$ cat src/rtl/m1_rate_ctrl.sv
`default_nettype none
// ============================================================================
//  Module      : m1_rate_ctrl
//  Description : Upstream rate controller for the m1 LED counter. Debounces
//                the two active-low push-buttons and produces a one-cycle
//                tick clock-enable. Key 0 toggles run/pause; key 1 cycles the
//                tick rate while running or single-steps while paused.
//  Revision    : 1.0 - initial release
// ============================================================================
module m1_rate_ctrl #(
    parameter int BASE_DIV        = 50000000,
    parameter int DEBOUNCE_CYCLES = 1000000
) (
    input  logic       clk,
    input  logic       rst,
    input  logic [1:0] key_n,
    output logic       tick,
    output logic       running,
    output logic [1:0] speed
);

    // Prescaler width covers 0..BASE_DIV-1; debounce counter covers 0..DEBOUNCE_CYCLES-1
    localparam int                c_cnt_w   = $clog2(BASE_DIV);
    localparam int                c_db_w    = $clog2(DEBOUNCE_CYCLES + 1);
    localparam logic [c_db_w-1:0] c_db_last = c_db_w'(DEBOUNCE_CYCLES - 1);

    typedef enum logic {
        S_PAUSE = 1'b0,
        S_RUN   = 1'b1
    } state_t;

    // One-cycle press pulses, one per key
    logic [1:0] w_press;

    // ------------------------------------------------------------------------
    // Per-key synchronizer, debouncer and press-edge detector
    // ------------------------------------------------------------------------
    for (genvar g = 0; g < 2; g++) begin : g_key
        logic              sync1_q;
        logic              sync2_q;
        logic              deb_q;
        logic              deb_d;
        logic              deb_prev_q;
        logic              press_q;
        logic              press_d;
        logic [c_db_w-1:0] cnt_q;
        logic [c_db_w-1:0] cnt_d;

        // Accept a new level only after it has disagreed with the debounced
        // level for DEBOUNCE_CYCLES consecutive cycles; a press is a 1->0 step
        always_comb begin
            deb_d = deb_q;
            cnt_d = '0;
            if (sync2_q != deb_q) begin
                if (cnt_q == c_db_last) begin
                    deb_d = sync2_q;
                end else begin
                    cnt_d = cnt_q + 1'b1;
                end
            end
            press_d = deb_prev_q & ~deb_q;
        end

        // Key state registers; released (1) is the idle level
        always_ff @(posedge clk) begin
            if (rst) begin
                sync1_q    <= 1'b1;
                sync2_q    <= 1'b1;
                deb_q      <= 1'b1;
                deb_prev_q <= 1'b1;
                cnt_q      <= '0;
                press_q    <= 1'b0;
            end else begin
                sync1_q    <= key_n[g];
                sync2_q    <= sync1_q;
                deb_q      <= deb_d;
                deb_prev_q <= deb_q;
                cnt_q      <= cnt_d;
                press_q    <= press_d;
            end
        end

        assign w_press[g] = press_q;
    end

    // ------------------------------------------------------------------------
    // Run/pause FSM, speed index and prescaler
    // ------------------------------------------------------------------------
    state_t             state_q;
    state_t             state_d;
    logic [1:0]         speed_q;
    logic [1:0]         speed_d;
    logic [c_cnt_w-1:0] pre_q;
    logic [c_cnt_w-1:0] pre_d;
    logic               tick_q;
    logic               tick_d;
    logic [c_cnt_w-1:0] w_period_m1;
    logic               w_key0;
    logic               w_key1;

    // Terminal prescaler count for the current speed: (BASE_DIV >> speed) - 1
    assign w_period_m1 = c_cnt_w'((BASE_DIV >> speed_q) - 1);

    // key0 wins over a simultaneous key1
    assign w_key0 = w_press[0];
    assign w_key1 = w_press[1] & ~w_press[0];

    // Next state: key handling first, then the prescaler runs only when the
    // next state is RUN, so the entry cycle into PAUSE holds the count and
    // the resume cycle fires any preserved terminal count
    always_comb begin
        state_d = state_q;
        speed_d = speed_q;
        pre_d   = pre_q;
        tick_d  = 1'b0;

        if (w_key0) begin
            state_d = (state_q == S_RUN) ? S_PAUSE : S_RUN;
        end

        if (w_key1 && (state_q == S_RUN)) begin
            speed_d = speed_q + 1'b1;
            pre_d   = '0;
        end else if (w_key1) begin
            tick_d  = 1'b1;
        end else if (state_d == S_RUN) begin
            if (pre_q == w_period_m1) begin
                pre_d  = '0;
                tick_d = 1'b1;
            end else begin
                pre_d  = pre_q + 1'b1;
            end
        end
    end

    // Control registers; all outputs come straight from these flops
    always_ff @(posedge clk) begin
        if (rst) begin
            state_q <= S_RUN;
            speed_q <= 2'd0;
            pre_q   <= '0;
            tick_q  <= 1'b0;
        end else begin
            state_q <= state_d;
            speed_q <= speed_d;
            pre_q   <= pre_d;
            tick_q  <= tick_d;
        end
    end

    assign tick    = tick_q;
    assign running = (state_q == S_RUN);
    assign speed   = speed_q;

endmodule
`default_nettype wire

$ cat config.mk
export PLATFORM = asap7
export DESIGN_NAME = m1_rate_ctrl
export DESIGN_NICKNAME = d
export VERILOG_FILES = /design/src/rtl/m1_rate_ctrl.sv
export SDC_FILE = /design/constraint.sdc
export NUM_CORES = 1
export LEC_CHECK = 0
export BUFFER_PORTS_ARGS = -buffer_cell BUFx2_ASAP7_75t_R
export CAP_MARGIN = 20
export CORE_ASPECT_RATIO = 0.5
export CORE_UTILIZATION = 60
export CORNER = BC
export CTS_CLUSTER_SIZE = 8
export DETAILED_ROUTE_END_ITERATION = 10
export GPL_TIMING_DRIVEN = 0
export PLACE_DENSITY_LB_ADDON = 0.15
export SETUP_SLACK_MARGIN = 5.0
export SLEW_MARGIN = 0
export SYNTH_ARGS = -nofsm -noshare
export SYNTH_HDL_FRONTEND = slang
export SYNTH_SLANG_ARGS = --single-unit
$ cat constraint.sdc
# times in ps, capacitances in fF
create_clock -name clk -period 610 [get_ports clk]
set_clock_uncertainty 10 [all_clocks]
set_input_delay 91.5 -clock clk [delete_from_list [all_inputs] [get_ports clk]]
set_output_delay 91.5 -clock clk [all_outputs]
set_load 2 [all_outputs]
==> results.md, run 1 <==
- Pre-CTS setup slack: about 330 ps
- First-pass GRT wire length: 1470 um
- Share of cells above drive strength 1: 23.2%
- Worst stage delay on the critical path: 51 ps
- Cts hold-fix bufs: 0
- Max_cap viols: 0
- Setup Viol. Count Final: 0
- Initial DRT Pass Iterations: 4
- Hold Fails Final Rpt: 0
- Crit Path Class: reg2reg
- Mean post-synth cell area: 0.133 um^2
- Total gr overflow: 0
- Initial Util: a little over 60%
- Synthesis-to-layout area growth: 7.19%
- Number of setup buffers added after CTS: 0
- Leak pwr: 0.0361 uW
- TritonCTS clock tree: built
- Die ar.: roughly 130 um^2
- CP endpoint kind: register
- R2R depth: 6
- Clock latency on the worst-skew pair: 49 ps
- Pin count of the biggest net entering global routing: 16
- #FFs+latches synth: 80
- Worst slew pin tran: 48.5 ps
- GRT Total Usage: 8.33%
- Fin util: 66.6%
- Final Worst Setup Slack: between 300 and 400 ps
- Final ANT Viol Nets: 0
- Sink Count: 80
- Sequential fraction of the synthesis area: between 40% and 50%
- Hold-critical path depth: 1
- Die X: 15.4 um
- Syn_nets: between 400 and 500
- Root Driver: BUFx4
- Setup TNS: 0 ps
- RSZ-0062 raised after global routing: no
- I/O pins: 8
- Post-route minimum period: 275 ps
- Post-cts sizing count: 0
- Buffers on Ports: 7
- Slowest library cell on the worst path: DFFHQNx1
- F_max: 3.64 GHz
- DRC Markers: 0
- TritonCTS Buffers: 9
- Post-Syn Instances: around 400
- Status: finished, final reports clean
- H-tree Lvls: 3
- Critical Path AT: 306 ps
- Period utilisation layout: 45.0%
- Cell Rows: 24
- Ys flop type: DFFHQNx1
- Synth Warn #: 1
- Number of DRC markers in iteration 0: 74
- Diodes inserted: 0
- Critical-path cell list: OR5x1 -> OR4x1 -> OR5x1 -> OR4x1 -> XOR2x2 -> AND2x2
- WL final: between 800 and 900 um
- Slew margin rel.: 84.8%
- Async S/R FF share, synth: 0%
- Worst VDD drop: 2.07 mV
- Hold Path Class: reg2reg
- Core box area: around 86 um^2
- CTS clk-pin slew, worst paths: 21 ps
- Startpoint types: register
- Final net count: 425
- GPL Wtd Cong: 0.551
- Fin area: between 50 and 60 um^2
- Placed Cells: around 460
- Syn Std Cell Area: around 54 um^2
- Placed Area: 55.6 um^2
- Finished Layout Cells: 474
- Crit-path max FO: 5
- Die height: 8.69 um
- Post-synth cell types: 24
- Vias: 3583
- PwrDens: 6090 nW/um^2
- Pins Over Slew Limit: 0
- Post-DP HPWL: 608 um
- Worst Path Required: roughly 640 ps
- Number of global-route vias before repair: 3415
- WL/cell: 1.80 um
- Number of buffers on the longest clock path: 2
- Vias per cell: 7.56
==> layer usage <==
| layer | vias up | global-route usage (%) | wire [um] |
|---|---|---|---|
| M1 | 1458 | - | - |
| M7 | - | 0 | 0 |
| M5 | 2 | 1.89 | 12 |
| M3 | 198 | 17.2 | 438 |
| M6 | 0 | 0 | 1 |
| M2 | 1905 | 18.1 | 331 |
| M4 | 20 | 3.10 | 69 |
==> synthesized netlist by cell type (all sizes together) (15+ instances only) <==
cell type / instances / area (um^2)
AND3: 48 / 4.20
AND4: 17 / 1.74
DFFHQN: 80 / 23.3
INV: 30 / 1.31
NAND2: 51 / 4.46
OR2: 18 / 1.57
OR3: 31 / 2.71
OR4: 23 / 2.35
OR5: 16 / 1.87
XOR2: 15 / 2.41
==> layout by cell type, fill, tap and decap left out, types with 2 or more instances in the layout <==
cell type	synthesis	routed
DFFHQNx1	80	80
NAND2x1	51	51
AND3x1	48	48
OR3x1	31	31
INVx1	30	30
OR4x1	23	23
BUFx2	13	20
OR2x2	18	18
AND4x1	17	17
OR5x1	16	16
XOR2x2	15	15
OAI21x1	14	14
AND2x2	13	13
BUFx4	0	9
OA21x2	7	7
XNOR2x2	6	6
AO21x1	6	6
NOR2x1	5	5
INVx5	0	4
AO221x1	3	3
AO32x1	2	2
==> path summary, 6_finish.rpt <==
kind	end	start	slack, ps
min	g_key[0].sync2_q	g_key[0].sync1_q	21
max	g_key[1].cnt_q[19]	g_key[1].cnt_q[0]	335
min reg2reg	g_key[0].sync2_q	g_key[0].sync1_q	21
max reg2reg	g_key[1].cnt_q[19]	g_key[1].cnt_q[0]	335
==> worst max-delay path: cells and delay by family, from the launching register on <==
kind | cells | cell delay, ps
flip-flops | 1 | 51
AND/OR/NAND/NOR | 5 | 177
XOR/XNOR | 1 | 26
==> through the flow <==
| stage | hold WS, ps | power (uW) |
|---|---|---|
| floorplan | 20.4 | 212 |
| global placement | 20.5 | 214 |
| detailed placement | 20.9 | 214 |
| CTS | 21.3 | 352 |
| global route | 23.3 | 357 |
| finish | 21.4 | 351 |
==> cell families (layout without fill, tap and decap cells) <==
| family | after synthesis | after routing | share of synthesized area (%) |
|---|---|---|---|
| AOI/OAI and AO/OA | 34 | 34 | 7.25 |
| xor gates and xnor gates | 21 | 21 | 6.27 |
| buffers and inverters | 44 | 67 | 4.37 |
| DFF | 80 | 80 | 43.4 |
| and+or+nand+nor | 224 | 224 | 38.7 |
==> report_power, final <==
group          total, uW  internal (uW)  switching [uW]  leakage (uW)
logic               7.19           3.43            3.75        0.0216
clock network        145           64.9            80.1       0.00161
registers            199            197            1.21        0.0129
total                351            266            85.1        0.0361
==> sequential cells by signal (all words and copies together) (netlist names) <==
name and count:
pre_q 26, g_key.deb_prev_q 2, g_key.sync1_q 2, g_key.deb_q 2
tick 1, g_key.sync2_q 2, running 1, speed 2
g_key.cnt_q 40, g_key.press_q 2
==> final cells by class <==
cell class                 count  area (um^2)
clock buffer                  10         1.36
multi-input combinational    279         28.0
fill                         437         28.9
clock inverter                 6        0.598
buffer                        14         1.04
sequential                    80         23.3
timing repair buffer           7        0.510
inverter                      30         1.31
tap                           48         1.40
Note: power is estimated with default switching activity, not from simulation.
==> inputs of run 2 (changes only) <==
Settings changed: CORE_UTILIZATION 60 to 56.
Clock period 610 ps to 226 ps, I/O delays scaled along.
==> run 2 against run 1 <==
The flow now finishes with violations (setup timing). Largest power group unchanged. Register-to-register slack worse by 340 ps. Sequential power grew to 2.7 times the previous value. Final area grew 8.4%. Sequential share of layout area decreased by 3.1 points.
==> results.md, run 2 (synthesized netlist as in run 1, its figures left out) <==
- Die ar.: 141 um^2 (was 134 um^2)
- GPL Wtd Cong: 0.563 (was 0.551)
- Failing checks: setup timing
- Status: finished, violations left (was finished, final reports clean)
- Number of DRC markers in iteration 0: 101 (was 74)
- Leak pwr: 0.0439 uW (was 0.0361 uW)
- Slew margin rel.: 85.9% (was 84.8%)
- Hold Fails Final Rpt: 0 (unchanged)
- Vias: 3838 (was 3583)
- M4 routed WL: 64 um (was 69 um)
- CTS clk-pin slew, worst paths: 20 ps (was 21 ps)
- PwrDens: 14900 nW/um^2 (was 6090 nW/um^2)
- Largest regs: g_key.cnt_q (40), pre_q (26) (unchanged)
- GRT Total Usage: 8.79% (was 8.33%)
- H-tree Lvls: 3 (unchanged)
- First-pass GRT wire length: 1600 um (was 1470 um)
- I/O pins: 8 (unchanged)
- Root Driver: BUFx4 (unchanged)
- WL/cell: 1.83 um (was 1.80 um)
- Area occupied by registers: 23.4 um^2 (was 23.3 um^2)
- Startpoint types: register (unchanged)
- Finished Layout Cells: 526 (was 474)
- Die X: 15.9 um (was 15.4 um)
- Worst Path Required: 262 ps (was 641 ps)
- Die height: 8.93 um (was 8.69 um)
- Buffers on Ports: 7 (unchanged)
- Final net count: 475 (was 425)
- Vias per cell: 7.30 (was 7.56)
- Final Worst Setup Slack: -5.76 ps (was 335 ps)
- Cell Rows: 25 (was 24)
- Number of buffers on the longest clock path: 2 (unchanged)
- DRC Markers: 0 (unchanged)
- Sink Count: 80 (unchanged)
- Crit Path Class: reg2reg (unchanged)
- RSZ-0062 raised after global routing: yes (was no)
- TritonCTS clock tree: built (unchanged)
- Max_cap viols: 0 (unchanged)
- Number of global-route vias before repair: 3606 (was 3415)
- Worst VDD drop: 4.88 mV (was 2.07 mV)
- Wire length on M2: 366 um (was 331 um)
- Clock latency on the worst-skew pair: 49 ps (about the same)
- Crit-path max FO: 10 (was 5)
- Commonest non-fill, non-tap cell in the layout: DFFHQNx1 (unchanged)
- Worst slew pin tran: 45.1 ps (was 48.5 ps)
- Multi-input gate area: 28.1 um^2 (was 28.0 um^2)
- Top reg by flops: g_key.cnt_q (unchanged)
- Core box area: 93.3 um^2 (was 86.4 um^2)
- CP endpoint kind: register (unchanged)
- Hold WS: 14.3 ps (was 21.4 ps)
- Most frequent cells in the layout: 77 x DFFHQNx1, 51 x NAND2x1, 48 x AND3x1 (was 80 x DFFHQNx1, 51 x NAND2x1, 48 x AND3x1)
- F_max: 4.31 GHz (was 3.64 GHz)
- Initial Util: 57.6% (was 62.1%)
- Setup Viol. Count Final: 22 (was 0)
- WL final: 960 um (was 853 um)
- Share of cells above drive strength 1: 32.8% (was 23.2%)
- Post-route minimum period: 232 ps (was 275 ps)
- TritonCTS Buffers: 9 (unchanged)
- Critical Path AT: 268 ps (was 306 ps)
- Placed Cells: 460 (was 458)
- Pin count of the biggest net entering global routing: 15 (was 16)
- Total gr overflow: 0 (unchanged)
- Max reg flops: 40 (unchanged)
- Period utilisation layout: 103% (was 45.0%)
- Pins Over Slew Limit: 0 (unchanged)
- Post-DP HPWL: 639 um (was 608 um)
- Final ANT Viol Nets: 0 (unchanged)
- Synthesis-to-layout area growth: 16.2% (was 7.19%)
- M3 WL: 514 um (was 438 um)
- Initial DRT Pass Iterations: 4 (unchanged)
- Hold Path Class: in2reg (was reg2reg)
- Diodes inserted: 0 (unchanged)
- Fill cell count: 460 (was 437)
[run 2: cell type report]
class | count | area share [%]
plain buffers | 13 | 1.94
clock buffers | 12 | 2.22
clock inverters | 4 | 0.981
inverters | 30 | 2.13
multi-input cells | 279 | 45.1
flip-flops and latches | 80 | 37.4
well taps | 50 | 2.34
repair buffers | 58 | 7.87
[run 2: worst paths after layout]
path / startpoint / end / slack (ps) / cells after the start
max: speed[0] / pre_q[7] / -6 / 7
min: rst / g_key[1].deb_q / 14 / 4
max reg2reg: speed[0] / pre_q[7] / -6 / 7
min reg2reg: g_key[0].sync1_q / g_key[0].sync2_q / 22 / 1
[run 2: critical path: stages (launching register included)]
cell and delay (ps):
DFFHQNx2 52, BUFx6f 20, OR5x1 33, AND3x1 12, OR5x1 30, OR4x1 35, BUFx6f 21, AND3x1 13
[run 2: through the flow]
step | cell area (um^2) | TNS [ps] | power (uW) | utilization [%] | setup slack (ps)
floorplan | 53.9 | -118 | 574 | - | -33.3
global placement | 55.8 | -463 | 577 | 59.8 | -42.4
detailed placement | 55.8 | -570 | 577 | 59.8 | -45.0
CTS | 61.7 | -51.4 | 929 | 66.2 | -5.17
global route | 62.4 | -182 | 948 | 66.9 | -9.91
finish | 62.4 | -87.1 | 927 | 66.9 | -5.76
[run 2: repair_timing]
action,4_1_cts,5_1_grt
cloned,0,0
hold endpoints to repair,4,2
pin swaps,14,13
hold buffers,7,1
setup buffers,36,7
endpoints found under the setup margin,52,39
gates resized for setup,7,4
[run 2: layer usage]
| layer | global-route usage [%] | part of all wire [%] |
|---|---|---|
| M2 | 18.5 | 38 |
| M3 | 19.1 | 54 |
| M6 | 0 | 0 |
| M4 | 3.32 | 6.7 |
| M5 | 1.38 | 1.5 |
| M7 | 0 | 0 |
[run 2: where the power goes]
group	internal (uW)	switching, uW	leakage, uW
Sequential	533	1.84	0.0130
Clock	161	204	0.00141
Combinational	14.4	13.3	0.0295
Total	708	219	0.0439
==> inputs of run 3 (changes only) <==
Settings changed: CORE_UTILIZATION 56 to 58, CTS_BUF_LIST from default to BUFx8_ASAP7_75t_R.
==> run 3 against run 2 <==
The run still ends with setup timing unresolved. Critical endpoint is now g_key[1].cnt_q[19]. Non-clock buffer count fell by 7. Critical path depth is 1 lower. Global-route usage about the same. Sequential share of layout area about the same. Worst hold slack worse by 5.7 ps. Core utilization increased by 4.1 points. Power increased by 5.0%. First-iteration DRC count down 55%. Routed wire length rose by 0.42%. Clock-buffer cell count is 2 lower. Register-to-register slack about the same. Worst setup slack got worse by 0.86 ps.
==> results.md, run 3 (synthesized netlist as in run 1, its figures left out) <==
- Die ar.: 137 um^2 (was 141 um^2)
- Worst slew pin tran: 45.6 ps (was 45.1 ps)
- Multi-input gate area: 28.2 um^2 (was 28.1 um^2)
- Slew margin rel.: 85.8% (was 85.9%)
- Placed Area: 55.8 um^2 (about the same)
- GPL Wtd Cong: 0.563 (about the same)
- Largest regs: g_key.cnt_q (40), pre_q (26) (unchanged)
- I/O pins: 8 (unchanged)
- H-tree Lvls: 3 (unchanged)
- Setup Viol. Count Final: 24 (was 22)
- TritonCTS clock tree: built (unchanged)
- Area occupied by registers: 23.4 um^2 (about the same)
- Final ANT Viol Nets: 0 (unchanged)
- Uppermost routed layer: M5 (unchanged)
- Post-route minimum period: 233 ps (was 232 ps)
- Sink Count: 80 (unchanged)
- Initial DRT Pass Iterations: 4 (unchanged)
- Startpoint types: register (unchanged)
- Hold WS: 8.66 ps (was 14.3 ps)
- Most frequent cells in the layout: 78 x DFFHQNx1, 51 x NAND2x1, 47 x AND3x1 (was 77 x DFFHQNx1, 51 x NAND2x1, 48 x AND3x1)
- Pin count of the biggest net entering global routing: 14 (was 15)
- Max_cap viols: 0 (unchanged)
- Number of buffers on the longest clock path: 2 (unchanged)
- Crit-path max FO: 3 (was 10)
- WL/cell: 1.86 um (was 1.83 um)
- RSZ-0062 raised after global routing: yes (unchanged)
- Finished Layout Cells: 517 (was 526)
- Top reg by flops: g_key.cnt_q (unchanged)
- M4 routed WL: 78 um (was 64 um)
- Placed Cells: 458 (was 460)
- M3 WL: 522 um (was 514 um)
- Root Driver: BUFx8 (was BUFx4)
- Critical Path AT: 256 ps (was 268 ps)
- Cell Rows: 24 (was 25)
- DRC Markers: 0 (unchanged)
- Die X: 15.6 um (was 15.9 um)
- Worst VDD drop: 4.28 mV (was 4.88 mV)
- Die height: 8.81 um (was 8.93 um)
- Final Worst Setup Slack: -6.61 ps (was -5.76 ps)
- Pins Over Slew Limit: 0 (unchanged)
- GRT Total Usage: 8.83% (was 8.79%)
- Fin area: 62.4 um^2 (about the same)
- Wire length on M2: 348 um (was 366 um)
- F_max: 4.30 GHz (was 4.31 GHz)
- Initial Util: 61.2% (was 57.6%)
- Post-DP HPWL: 644 um (was 639 um)
- Period utilisation layout: 103% (about the same)
- Status: finished, violations left (unchanged)
- Max reg flops: 40 (unchanged)
- CP endpoint kind: register (unchanged)
- PwrDens: 15600 nW/um^2 (was 14900 nW/um^2)
- Synthesis-to-layout area growth: 16.1% (was 16.2%)
- Clock latency on the worst-skew pair: 41 ps (was 49 ps)
- Fill cell count: 411 (was 460)
- First-pass GRT wire length: 1600 um (about the same)
- Number of DRC markers in iteration 0: 45 (was 101)
- Buffers on Ports: 7 (unchanged)
- Crit Path Class: reg2reg (unchanged)
- Final net count: 468 (was 475)
- Number of global-route vias before repair: 3576 (was 3606)
- Hold Fails Final Rpt: 0 (unchanged)
- Vias: 3887 (was 3838)
- Share of cells above drive strength 1: 31.8% (was 32.8%)
- Diodes inserted: 0 (unchanged)
- Vias per cell: 7.52 (was 7.30)
- Hold Path Class: in2reg (unchanged)
- CTS clk-pin slew, worst paths: 13 ps (was 20 ps)
- Failing checks: setup timing (unchanged)
- Worst Path Required: 250 ps (was 262 ps)
- Total gr overflow: 0 (unchanged)
- TritonCTS Buffers: 9 (unchanged)
- Leak pwr: 0.0446 uW (was 0.0439 uW)
- Commonest non-fill, non-tap cell in the layout: DFFHQNx1 (unchanged)
- WL final: 964 um (was 960 um)
- Core box area: 87.8 um^2 (was 93.3 um^2)
[run 3: changes by cell type in the layout (fill, tap and decap cells not counted), sizes merged]
cell and delta:
BUF -9, CKINVDC -1, INV +3
[run 3: final cells by class]
cell class | instances | area share [%]
sequential | 80 | 37.5
buffer | 14 | 2.50
timing repair buffer | 50 | 7.06
multi-input combinational | 279 | 45.1
clock inverter | 6 | 0.655
inverter | 30 | 2.13
tap | 48 | 2.24
clock buffer | 10 | 2.81
[run 3: per-stage QoR]
stage               util, %  TNS, ps  setup WS, ps  total power [uW]
CTS                    70.1     -120         -15.2               978
finish                 71.0     -125         -6.61               974
global route           71.0     -193         -9.65               992
floorplan                 -     -118         -33.3               574
global placement       63.5     -434         -41.9               577
detailed placement     63.5     -542         -45.7               577
[run 3: worst max-delay path, cell delays in order (launching register included)]
cell	delay, ps
DFFHQNx2	42
OR5x1	39
OR4x1	32
OR5x1	33
OR4x1	31
XOR2x2	25
AND2x2	14
[run 3: power breakdown]
part           switching [uW]  internal [uW]  leakage, uW  total (uW)
registers                1.85            537       0.0130         539
logic                    12.8           13.3       0.0299        26.1
clock network             198            211      0.00178         409
[run 3: metal layers]
metal  up-vias  track usage [%]
M5           0             1.83
M7           -                0
M3         199             19.2
M2        2124             18.6
M1        1544                -
M6           0                0
M4          20             2.84
[run 3: final timing paths]
path / startpoint / end / slack (ps) / depth (start not counted)
max: g_key[1].cnt_q[0] / g_key[1].cnt_q[19] / -7 / 6
min: key_n[0] / g_key[0].sync1_q / 9 / 3
max reg2reg: g_key[1].cnt_q[0] / g_key[1].cnt_q[19] / -7 / 6
min reg2reg: g_key[0].sync1_q / g_key[0].sync2_q / 22 / 1
[run 3: repair_timing]
item / in CTS / in global routing
setup buffers: 31 / 7
hold endpoints to repair: 4 / 0
pin swaps: 16 / 12
resized for setup: 18 / 4
hold buffers: 3 / 0
endpoints found under the setup margin: 52 / 50
gates cloned: 2 / 0
